File: src/rtl/clk_div_pkg.sv
// Shared types and helpers for the multi-channel clock divider.
// The optional programmable duty cycle is enabled by defining CLK_DIV_DUTY_EN.
package clk_div_pkg;

  localparam int unsigned DIV_W_DEF = 8;
  localparam int unsigned DIV_W_MAX = 16;
  localparam int unsigned CH_W_MAX  = 4;

  typedef logic [DIV_W_MAX-1:0] div_t;

  typedef enum logic {
    CH_IDLE = 1'b0,
    CH_RUN  = 1'b1
  } ch_mode_e;

  typedef struct packed {
    logic [CH_W_MAX-1:0] ch;
    div_t                div;
    div_t                high;
  } cfg_req_t;

  typedef struct packed {
    div_t     p;
    div_t     div;
    div_t     high;
    ch_mode_e mode;
    logic     pend;
    div_t     pend_div;
    div_t     pend_high;
  } ch_state_t;

  function automatic div_t ceil_half(input div_t d);
    return (d >> 1) + div_t'(d[0]);
  endfunction

endpackage

File: src/rtl/clk_div_channel.sv
// One divider channel: phase counter, run/pending-update logic and registered outputs.
// Receives an already validated high time (explicit with CLK_DIV_DUTY_EN, else ceil(div/2)).
module clk_div_channel
  import clk_div_pkg::*;
#(
  parameter div_t DIV_RST = div_t'(2)
) (
  input  logic clk_i,
  input  logic rst_ni,
  input  logic en_i,
  input  logic cfg_we_i,
  input  div_t cfg_div_i,
  input  div_t cfg_high_i,
  output logic clk_o,
  output logic tick_o,
  output logic apply_o
);

  localparam div_t ONE = div_t'(1);
  localparam ch_state_t ST_RST = '{
    p:         '0,
    div:       DIV_RST,
    high:      ceil_half(DIV_RST),
    mode:      CH_IDLE,
    pend:      1'b0,
    pend_div:  '0,
    pend_high: '0
  };

  ch_state_t st_q, st_d;
  logic      clk_q, clk_d;
  logic      tick_q, tick_d;
  logic      apply;

  always_comb begin
    st_d   = st_q;
    clk_d  = 1'b0;
    tick_d = 1'b0;
    apply  = 1'b0;

    if (!en_i) begin
      st_d.p    = '0;
      st_d.mode = CH_IDLE;
      apply     = st_q.pend;
    end else if (st_q.mode == CH_IDLE) begin
      st_d.p    = '0;
      st_d.mode = CH_RUN;
      apply     = st_q.pend;
    end else begin
      st_d.p = (st_q.p == st_q.div - ONE) ? '0 : st_q.p + ONE;
      apply  = st_q.pend && (st_d.p == '0);
    end

    // Outputs on the apply edge already use the new ratio.
    if (apply) begin
      st_d.div  = st_q.pend_div;
      st_d.high = st_q.pend_high;
      st_d.pend = 1'b0;
    end

    if (en_i) begin
      tick_d = (st_d.p == '0);
      clk_d  = (st_d.p < st_d.high);
    end

    // A request accepted on a wrap edge is only latched here; it waits for the next wrap.
    if (cfg_we_i) begin
      st_d.pend      = 1'b1;
      st_d.pend_div  = cfg_div_i;
      st_d.pend_high = cfg_high_i;
    end
  end

  always_ff @(posedge clk_i or negedge rst_ni) begin
    if (!rst_ni) begin
      st_q   <= ST_RST;
      clk_q  <= 1'b0;
      tick_q <= 1'b0;
    end else begin
      st_q   <= st_d;
      clk_q  <= clk_d;
      tick_q <= tick_d;
    end
  end

  assign clk_o   = clk_q;
  assign tick_o  = tick_q;
  assign apply_o = apply;

endmodule

File: src/rtl/clk_div_multi.sv
// Multi-channel programmable clock divider: config decode, global ready slot, error pulse.
// Define CLK_DIV_DUTY_EN to add cfg_high_i and a programmable per-channel high time.
module clk_div_multi
  import clk_div_pkg::*;
#(
  parameter int unsigned NUM_CH  = 2,
  parameter int unsigned DIV_W   = DIV_W_DEF,
  parameter int unsigned DIV_RST = 2,
  localparam int unsigned CH_W   = (NUM_CH > 1) ? $clog2(NUM_CH) : 1
) (
  input  logic              clk_i,
  input  logic              rst_ni,
  input  logic [NUM_CH-1:0] en_i,
  input  logic              cfg_valid_i,
  output logic              cfg_ready_o,
  input  logic [CH_W-1:0]   cfg_ch_i,
  input  logic [DIV_W-1:0]  cfg_div_i,
`ifdef CLK_DIV_DUTY_EN
  input  logic [DIV_W-1:0]  cfg_high_i,
`endif
  output logic [NUM_CH-1:0] clk_o,
  output logic [NUM_CH-1:0] tick_o,
  output logic              cfg_err_o
);

  cfg_req_t          req;
  logic              req_ok;
  logic              accept;
  logic [NUM_CH-1:0] apply;
  logic              ready_q, ready_d;
  logic              err_q, err_d;

  always_comb begin
    req      = '0;
    req.ch   = CH_W_MAX'(cfg_ch_i);
    req.div  = DIV_W_MAX'(cfg_div_i);
`ifdef CLK_DIV_DUTY_EN
    req.high = DIV_W_MAX'(cfg_high_i);
`else
    req.high = ceil_half(req.div);
`endif
    req_ok = (req.div != '0) && (32'(req.ch) < NUM_CH);
`ifdef CLK_DIV_DUTY_EN
    req_ok = req_ok && (req.high != '0) && (req.high <= req.div);
`endif
    accept  = cfg_valid_i && ready_q && req_ok;
    err_d   = cfg_valid_i && ready_q && !req_ok;
    ready_d = ready_q;
    if (accept) begin
      ready_d = 1'b0;
    end else if (|apply) begin
      ready_d = 1'b1;
    end
  end

  always_ff @(posedge clk_i or negedge rst_ni) begin
    if (!rst_ni) begin
      ready_q <= 1'b1;
      err_q   <= 1'b0;
    end else begin
      ready_q <= ready_d;
      err_q   <= err_d;
    end
  end

  assign cfg_ready_o = ready_q;
  assign cfg_err_o   = err_q;

  for (genvar i = 0; i < NUM_CH; i++) begin : g_ch
    clk_div_channel #(
      .DIV_RST(DIV_W_MAX'(DIV_RST))
    ) u_ch (
      .clk_i     (clk_i),
      .rst_ni    (rst_ni),
      .en_i      (en_i[i]),
      .cfg_we_i  (accept && (req.ch == CH_W_MAX'(i))),
      .cfg_div_i (req.div),
      .cfg_high_i(req.high),
      .clk_o     (clk_o[i]),
      .tick_o    (tick_o[i]),
      .apply_o   (apply[i])
    );
  end

endmodule

File: config.mk
export PLATFORM = asap7
export DESIGN_NAME = clk_div_multi
export DESIGN_NICKNAME = d
export VERILOG_FILES = /design/src/rtl/clk_div_pkg.sv /design/src/rtl/clk_div_channel.sv /design/src/rtl/clk_div_multi.sv
export SDC_FILE = /design/constraint.sdc
export NUM_CORES = 1
export LEC_CHECK = 0
export BUFFER_PORTS_ARGS = -buffer_cell BUFx2_ASAP7_75t_R
export CAP_MARGIN = 20
export CORE_MARGIN = 1.2
export CORE_UTILIZATION = 30
export CORNER = TC
export CTS_CLUSTER_DIAMETER = 20
export CTS_CLUSTER_SIZE = 30
export DETAILED_ROUTE_END_ITERATION = 8
export GPL_ROUTABILITY_DRIVEN = 1
export GPL_TIMING_DRIVEN = 0
export HOLD_SLACK_MARGIN = 12.0
export PLACE_DENSITY = 0.54
export SLEW_MARGIN = 10
export SYNTH_ARGS = -nofsm -noshare
export SYNTH_HDL_FRONTEND = slang
export SYNTH_SLANG_ARGS = --single-unit
File: constraint.sdc
# times in ps, capacitances in fF
create_clock -name clk_i -period 875 [get_ports clk_i]
set_input_delay 175 -clock clk_i [delete_from_list [all_inputs] [get_ports clk_i]]
set_output_delay 175 -clock clk_i [all_outputs]
set_load 1 [all_outputs]
==> reports/results.tsv, run 1 <==
metric	value	unit
ir_worst_vdd	0.00140	V
via_per_inst	6.68	
drt_iter0_markers	170	
postSynthAreaPerCell	0.152	sq um
netlist-cell-type-count	45	
ctsHtreeMaxLevel	4	
path_clk_slew	16	ps
cts_buffers	17	
start_util	30.6	%
vias	6511	
ys_dominant_reg_cell	DFFASRHQNx1	
endpoint_kind	flip-flop	
power.leakage	88.7	nW
critPathKind	flip-flop to flip-flop	
seq_area_frac_synth	45.6	%
grt_max_degree	47	
yosys_warnings	1	
p_total	0.578	mW
dp_hpwl	1410	um
max_clock_freq	1.78	GHz
cp_max_fo	10	
timing.setup.tns	0	ps
min_period	561	ps
hold_path.class	flip-flop to flip-flop	
async_reset_ff_share	100	%
cts_buffer_depth	2	
period_share	64.1	%
cp.arrival	637	ps
cp_data_required_time	951	ps
drt-total-wl	1870	um
drc	0	
setup_viol	0	
dp_cells	943	
io_buffers	18	
nNetsFinal	842	
utilization	35.7	%
clkSinkCount	122	
syn_area	101	sq um
slew_headroom	69.3	%
final.setup_skew	5.54	ps
whs	56.8	ps
layout-drive-gt1-share	30.4	%
ant_nets	0	
overflow	0	
grt_pass1_vias	5760	
status	finished clean	
tightest_slew	98.4	ps
first_pass_iters	4	
clock_latency	84	ps
ys_seq_elements	122	
start_kind	flip-flop	
cts_hold_buf	0	
slew_viol_final	0	
dieArea	432	sq um
post_drt_wl_per_cell	1.91	um
core-area	331	sq um
cts.repair.resized	0	
rows	67	
top_level_ports	20	
post-cts-setup-buffer-count	0	
reg2reg_slack	314	ps
final_hold_viol_count	0	
grt_first_pass_wirelength	2970	um
cts_tree	done	
areaGrowthSynthToFinish	16.7	%
die_x	20.8	um
cts_root_buf	BUFx4	
grtUsageTotal	5.39	%
netlist_instances	668	
maxCapViolations	0	
fillerInstances	1599	
cellPowerDensity	4880	mW/mm^2
final_cells	975	
insertedDiodeCount	0	
die_h	20.8	um
rsz0062_at_grt	false	
gp_congestion	0.520	
==> layout by cell type, fill, tap and decap left out, types with 4 or more instances in the layout <==
master       synthesis  final
OA211x2             11     11
TIEHIx1              1    122
XOR2x2              24     24
BUFx6f               6      6
AND3x1              40     40
AND4x1              10     10
OA31x2               4      4
OR3x1               27     27
AND2x2              36     36
BUFx2               34     51
DFFASRHQNx1        122    122
OAI21x1             26     26
NOR2x1              40     40
AOI21x1             35     35
AO21x1              31     31
OR2x2                8      8
XNOR2x2             23     23
OR4x1               11     11
OR5x1                9      9
MAJx2                5      5
INVx5                1      4
INVx1               51     51
NAND2x1             40     40
OA21x2              29     29
BUFx10               0     18
INVx6                0      4
==> synthesized netlist by cell type (2+ instances only) <==
library cell	count	area (sq um)
DFFASRHQNx1	122	46.2
INVx1	51	2.23
AND3x1	40	3.50
NAND2x1	40	3.50
NOR2x1	40	3.50
AND2x2	36	3.15
AOI21x1	35	4.08
BUFx2	34	2.48
AO21x1	31	2.71
OA21x2	29	2.96
OR3x1	27	2.36
OAI21x1	26	3.03
XOR2x2	24	3.85
XNOR2x2	23	3.69
OA211x2	11	1.28
OR4x1	11	1.12
AND4x1	10	1.02
OR5x1	9	1.05
OR2x2	8	0.700
BUFx6f	6	0.875
MAJx2	5	0.656
OA31x2	4	0.875
AO221x1	3	0.437
AO32x1	3	0.350
MAJx3	3	0.437
NAND3x1	3	0.481
NOR3x1	3	0.481
OA22x2	3	0.437
OR2x4	3	0.350
OR4x2	3	0.350
AND2x4	2	0.292
AND5x1	2	0.233
AO22x1	2	0.262
AOI211x1	2	0.350
BUFx3	2	0.175
OA221x2	2	0.467
XNOR2x1	2	0.350
==> layer usage <==
layer	routed length, um	GRT usage (%)
M5	36	1.50
M6	0	0
M3	873	9.80
M2	840	13.8
M4	115	1.39
M7	0	0
==> worst max-delay path, stage by stage (launching register included) <==
cell         delay, ps
DFFASRHQNx1         83
OR4x1               60
OR3x1               38
OA33x2              41
OR4x1               53
NAND3x1             56
AND2x4              42
BUFx6f              28
AOI211x1            12
AO21x1              26
OR3x1               32
OR4x2               44
OA221x2             33
==> worst paths after layout <==
path	start	endpoint	cells past startpoint
max reg2reg	g_ch[1].u_ch.st_q[77]	g_ch[1].u_ch.clk_o	12
max	g_ch[1].u_ch.st_q[77]	g_ch[1].u_ch.clk_o	12
min in group asynchronous	rst_ni	g_ch[1].u_ch.st_q[56]	1
min	g_ch[0].u_ch.st_q[34]	g_ch[0].u_ch.st_q[34]	1
max in group asynchronous	rst_ni	g_ch[0].u_ch.st_q[34]	3
min reg2reg	g_ch[0].u_ch.st_q[34]	g_ch[0].u_ch.st_q[34]	1
==> per-stage QoR <==
| stage | worst slack (ps) | instance area (sq um) |
|---|---|---|
| finish | 314 | 118 |
| global route | 293 | 118 |
| CTS | 312 | 118 |
| detailed placement | 317 | 113 |
| global placement | 316 | 112 |
| floorplan | 365 | 107 |
==> final cells by class <==
cell class                      instances  area (sq um)  share of cell area (%)
Multi-Input combinational cell        450          49.1                    41.5
Sequential cell                       122          46.2                    39.1
Tie cell                              122          5.34                    4.51
Tap cell                              134          3.91                    3.30
Clock buffer                           19          3.78                    3.19
Buffer                                 43          3.65                    3.08
Inverter                               52          2.33                    1.97
Timing Repair Buffer                   20          2.22                    1.87
Clock inverter                         13          1.74                    1.47
==> report_power, final <==
part           switching [mW]  internal [mW]  total [mW]
registers              0.0363          0.197       0.233
clock network          0.0799         0.0982       0.178
logic                  0.0810         0.0855       0.167
total                   0.197          0.380       0.578
==> state kept, by name, indices dropped and copies added (netlist names) <==
signal / count
cfg_ready_o: 1
g_ch.u_ch.st_q: 116
cfg_err_o: 1
g_ch.u_ch.clk_o: 2
g_ch.u_ch.tick_o: 2
==> kinds of logic (layout without fill, tap and decap cells) <==
group,after synthesis,count (layout),share of synthesized area (%)
buffers and inverters,95,147,5.90
other,1,122,0.0432
AOI/OAI and AO/OA,154,154,17.5
and+or+nand+nor,239,239,22.1
xor gates and xnor gates,49,49,7.78
adders and majority gates,8,8,1.08
DFF,122,122,45.6
No activity file was read; power rests on OpenSTA's default activity.
==> inputs of run 2 (changes only) <==
--- a/config.mk
+++ b/config.mk
@@ -16,7 +16,7 @@
 export GPL_ROUTABILITY_DRIVEN = 1
 export GPL_TIMING_DRIVEN = 0
 export HOLD_SLACK_MARGIN = 12.0
-export PLACE_DENSITY = 0.54
+export PLACE_DENSITY = 0.55
 export SLEW_MARGIN = 10
 export SYNTH_ARGS = -nofsm -noshare
 export SYNTH_HDL_FRONTEND = slang
==> constraint.sdc (replaced) <==
# times in ps, capacitances in fF
create_clock -name clk_i -period 470 [get_ports clk_i]
set_input_delay 94 -clock clk_i [delete_from_list [all_inputs] [get_ports clk_i]]
set_output_delay 94 -clock clk_i [all_outputs]
set_load 1 [all_outputs]
==> run 2 against run 1 <==
Compared with the run above: the run now ends with setup timing unresolved; flip-flop and latch count unchanged; sequential share of layout area down 2.2 points; die area unchanged; highest routed layer unchanged; register-to-register slack worse by 350 ps; power up 95%; core utilization up 2.1 points; clock-buffer cell count up 8; critical endpoint unchanged; critical path type unchanged.
==> reports/results.tsv, run 2 (synthesized netlist as in run 1, its figures left out) <==
metric	value	unit
nNetsFinal	907	
slowest_delay	72	ps
layout-drive-gt1-share	36.2	%
min_period	506	ps
dieArea	432	sq um
cp_max_fo	8	
gp_congestion	0.531	
largest_reg_flops	116	
areaGrowthSynthToFinish	23.6	%
clock_latency	84	ps
ctsHtreeMaxLevel	4	
drt-total-wl	1960	um
worstHoldStart	en_i[1]	
start_kind	flip-flop	
final_cell_mix	DFFASRHQNx1 (122), TIEHIx1 (122), BUFx3 (67), INVx1 (51), BUFx2 (47)	
cts_buffers	17	
io_buffers	18	
crit_slowest_cell	DFFASRHQNx1	
max_clock_freq	1.98	GHz
critPathKind	flip-flop to flip-flop	
setup_viol	1	
regToRegStartpoint	g_ch[1].u_ch.st_q[70]	
grt_max_degree	53	
final.setup_skew	6.06	ps
power.leakage	103	nW
endpoint_kind	flip-flop	
slew_viol_final	0	
utilization	37.8	%
ir_worst_vdd	0.00323	V
min_to	g_ch[1].u_ch.st_q[33]	
top_level_ports	20	
path_clk_slew	14	ps
final_hold_viol_count	0	
die_h	20.8	um
hold_path.class	input pin to flip-flop	
grtUsageTotal	5.55	%
violations	setup timing	
p_total	1.12	mW
cellPowerDensity	8980	mW/mm^2
cts_buffer_depth	2	
overflow	0	
drt_iter0_markers	189	
fillerInstances	1631	
tightest_slew	102	ps
slew_headroom	68.1	%
grt_first_pass_wirelength	3080	um
cp.buffers_inverters	2	
crit_family	compound AO/OA/AOI/OAI gates	
cp.depth	13	
hold_depth	1	
drc	0	
die_x	20.8	um
dp_hpwl	1400	um
rsz0062_at_grt	true	
cts_root_buf	BUFx4	
cp_data_required_time	545	ps
post_drt_wl_per_cell	1.89	um
worstRegToRegCells	13	
reg2reg_slack	-36	ps
cp_cell_sequence	OR4x2 > OR3x1 > BUFx6f > OA22x2 > OA21x2 > OR4x2 > BUFx6f > OR3x1 > AO33x2 > OA31x2 > OA22x2 > OA21x2 > OA221x2	
period_share	108	%
cts_tree	done	
vias	6803	
start_util	30.6	%
timing.setup.tns	-36.0	ps
ant_nets	0	
registers.top_by_ff_count	g_ch.u_ch.st_q	
grt_pass1_vias	5985	
maxCapViolations	0	
insertedDiodeCount	0	
core-area	331	sq um
rows	67	
worstReg2RegEnd	g_ch[1].u_ch.clk_o	
status	complete, but fails checks	
cp.arrival	581	ps
setup_ws	-36.0	ps
first_pass_iters	4	
clkSinkCount	122	
via_per_inst	6.55	
==> run 2: timing repair <==
| item | in CTS | in global routing |
|---|---|---|
| cloned | 1 | 0 |
| hold buffers | 1 | 0 |
| pin swaps | 12 | 21 |
| gates resized for setup | 15 | 17 |
| setup buffers | 38 | 29 |
| hold endpoints to repair | 1 | 0 |
| endpoints found under the setup margin | 5 | 5 |
==> run 2: report_power, final <==
part           internal [mW]  leakage, nW  switching [mW]
registers              0.366         20.3          0.0623
logic                  0.190         75.3           0.165
clock network          0.217         7.61           0.123
total                  0.773          103           0.351
==> run 2: worst max-delay path by stage <==
stage                           from                 end
2_1_floorplan  g_ch[1].u_ch.st_q[66]  g_ch[1].u_ch.clk_o
3_3_place_gp   g_ch[1].u_ch.st_q[52]  g_ch[1].u_ch.clk_o
3_5_place_dp   g_ch[1].u_ch.st_q[52]  g_ch[1].u_ch.clk_o
4_1_cts        g_ch[1].u_ch.st_q[67]  g_ch[1].u_ch.clk_o
5_1_grt        g_ch[1].u_ch.st_q[52]  g_ch[1].u_ch.clk_o
6_report       g_ch[1].u_ch.st_q[70]  g_ch[1].u_ch.clk_o
==> run 2: layout make-up <==
class / count / area (sq um) / share of cell area [%]
repair buffers: 89 / 8.57 / 6.84
multi-input cells: 450 / 49.8 / 39.8
well taps: 134 / 3.91 / 3.12
tie cells: 122 / 5.34 / 4.26
clock inverters: 4 / 0.306 / 0.244
plain buffers: 39 / 3.76 / 3.00
flip-flops and latches: 122 / 46.2 / 36.9
clock buffers: 27 / 5.00 / 3.99
inverters: 52 / 2.33 / 1.86
==> run 2: metrics by stage <==
stage	hold WS, ps	instance area [sq um]	cells	setup WS [ps]
3_3_place_gp	56.2	112	941	-62.7
4_1_cts	15.3	122	1013	-48.0
5_1_grt	12.5	125	1039	-47.7
3_5_place_dp	56.6	113	943	-61.8
2_1_floorplan	54.4	107	789	-31.5
6_report	17.9	125	1039	-36.0
==> run 2: worst register-to-register path: cells and delay by family, from the launching register on <==
| kind | cells | stage delay (ps) |
|---|---|---|
| buf+inv | 2 | 48 |
| simple gates | 4 | 174 |
| flops | 1 | 72 |
| compound gates | 7 | 205 |
==> run 2: per-layer routing <==
layer  GRT usage, %  up-vias  part of all wire, %  wire [um]
M1                -     2603                    -          -
M2             14.8     3956                   46        904
M3             9.85      221                   46        896
M4             1.37       23                  6.9        135
M5             1.26        0                  1.2         23
M6                0        0                    0          0
M7                0        -                    0          0
==> inputs of run 3 (changes only) <==
--- a/config.mk
+++ b/config.mk
@@ -7,6 +7,8 @@
 export LEC_CHECK = 0
 export BUFFER_PORTS_ARGS = -buffer_cell BUFx2_ASAP7_75t_R
 export CAP_MARGIN = 20
+export CELL_PAD_IN_SITES_DETAIL_PLACEMENT = 0
+export CELL_PAD_IN_SITES_GLOBAL_PLACEMENT = 2
 export CORE_MARGIN = 1.2
 export CORE_UTILIZATION = 30
 export CORNER = TC
@@ -16,7 +18,8 @@
 export GPL_ROUTABILITY_DRIVEN = 1
 export GPL_TIMING_DRIVEN = 0
 export HOLD_SLACK_MARGIN = 12.0
-export PLACE_DENSITY = 0.55
+export PLACE_DENSITY = 0.69
+export REMOVE_ABC_BUFFERS = 1
 export SLEW_MARGIN = 10
 export SYNTH_ARGS = -nofsm -noshare
 export SYNTH_HDL_FRONTEND = slang
==> run 3 against run 2 <==
Compared with the run above: sequential power increased by 2%; power decreased by 0.84%; clock power decreased by 5%; first-iteration DRC count decreased by 16%; worst setup slack improved by 1.6 ps; sequential share of layout area increased by 1.0 points; cell count decreased by 3.2%; die area unchanged; non-clock buffer count decreased by 36; register-to-register slack improved by 2 ps; critical path type unchanged; the flow still finishes with violations (setup timing); final area decreased by 2.8%; global-route usage increased by 0.24 points.
==> reports/results.tsv, run 3 (synthesized netlist as in run 1, its figures left out) <==
metric	value	unit
status	complete, but fails checks	
violations	setup timing	
min_period	504	ps
vias	6710	
crit_start	g_ch[1].u_ch.st_q[52]	
rows	67	
p_sw	0.365	mW
registers.top_by_ff_count	g_ch.u_ch.st_q	
dieArea	432	sq um
io_buffers	19	
slowest_delay	77	ps
swShare	32.8	%
maxCapViolations	0	
cp_data_required_time	546	ps
m3_length	950	um
cts_root_buf	BUFx4	
cts_buffers	17	
areaGrowthSynthToFinish	20.2	%
crit_slowest_cell	DFFASRHQNx1	
die_h	20.8	um
final_cell_mix	DFFASRHQNx1 (122), TIEHIx1 (122), BUFx3 (60), INVx1 (50)	
start_kind	flip-flop	
setup_ws	-34.4	ps
regToRegStartpoint	g_ch[1].u_ch.st_q[52]	
ant_nets	0	
max_clock_freq	1.98	GHz
wl_m4	87	um
insertedDiodeCount	0	
p_total	1.11	mW
dp_hpwl	1350	um
crit_family	simple AND/OR/NAND/NOR gates	
p_int	0.750	mW
overflow	0	
critPathKind	flip-flop to flip-flop	
rsz0062_at_grt	true	
utilization	36.8	%
nNetsFinal	873	
wl_m2	946	um
seqCellArea	46.2	sq um
grt_first_pass_wirelength	3190	um
grtUsageTotal	5.80	%
die_x	20.8	um
grt_max_degree	49	
grt_pass1_vias	6158	
drc	0	
dp_slack	-122	ps
path_clk_slew	17	ps
drt_iter0_markers	159	
drt-total-wl	2010	um
endpoint_kind	flip-flop	
fillerInstances	1661	
ctsHtreeMaxLevel	4	
first_pass_iters	2	
clock_latency	88	ps
cp.buffers_inverters	2	
cts_buffer_depth	2	
final.setup_skew	7.69	ps
layout-drive-gt1-share	34.4	%
core-area	331	sq um
cts_tree	done	
via_per_inst	6.67	
multi_input_area	50.0	sq um
power.clock.fraction	29.1	%
ir_worst_vdd	0.00261	V
comb_power_share	31.7	%
top_level_ports	20	
slew_headroom	39.1	%
final_hold_viol_count	0	
period_share	107	%
start_util	30.6	%
tightest_slew	195	ps
clkSinkCount	122	
setup_viol	2	
power.leakage	96.0	nW
cp_max_fo	8	
share_seq_of_total_power	39.2	%
slew_viol_final	0	
cp.arrival	580	ps
gp_congestion	0.528	
cp_cell_sequence	AND4x2 > BUFx6f > INVx2 > OA33x2 > OR4x2 > AND3x4 > OR3x1 > AO33x2 > OA31x2 > OA22x2 > OA21x2 > OA221x2	
post_drt_wl_per_cell	2.00	um
largest_reg_flops	116	
cellPowerDensity	9150	mW/mm^2
hold_path.class	input pin to async pin	
-- run 3: timing repair --
item                       CTS  global route
pin swaps                   37            14
setup buffers               65             4
hold endpoints to repair     0             2
resized for setup           17             2
gates cloned                 2             0
setup endpoints to repair    7             2
hold buffers                 0             2
-- run 3: area by class of cell --
class	count	area share, %
inverters	52	1.93
repair buffers	92	7.38
clock buffers	23	3.46
flip-flops and latches	122	38.0
well taps	134	3.21
tie cells	122	4.38
multi-input cells	452	41.0
clock inverters	9	0.634
-- run 3: final timing paths --
check | to | slack (ps) | cells after the start
max | g_ch[1].u_ch.clk_o | -34 | 12
min | g_ch[1].u_ch.st_q[44] | 15 | 1
max reg2reg | g_ch[1].u_ch.clk_o | -34 | 12
min reg2reg | g_ch[0].u_ch.st_q[6] | 57 | 1
max in group asynchronous | g_ch[0].u_ch.st_q[51] | 292 | 3
min in group clk_i | cfg_err_o | 26 | 2
-- run 3: power by group through the flow --
stage	registers [mW]	clock network [mW]	logic [mW]
final	0.437	0.324	0.353
after floorplan	0.435	0	0.252
after CTS	0.438	0.330	0.350
after global routing	0.444	0.341	0.372
after detailed placement	0.449	0	0.291
after global placement	0.450	0	0.286
-- run 3: per-stage QoR --
stage / cells / TNS (ps) / area, sq um / hold slack (ps)
after floorplan: 746 / -119 / 103 / 54.4
after global placement: 899 / -224 / 108 / 57.4
after detailed placement: 901 / -224 / 109 / 57.1
after CTS: 1000 / -39.1 / 121 / 12.1
after global routing: 1006 / -64.8 / 122 / 13.1
final: 1006 / -42.3 / 122 / 14.7
-- run 3: routing by layer --
metal  vias up  part of all wire (%)  track usage (%)
M3         164                    47             10.7
M2        3989                    47             14.9
M7           -                     0                0
M1        2540                     -                -
M4          17                   4.3             1.64
M6           0                     0                0
M5           0                   1.2             1.19
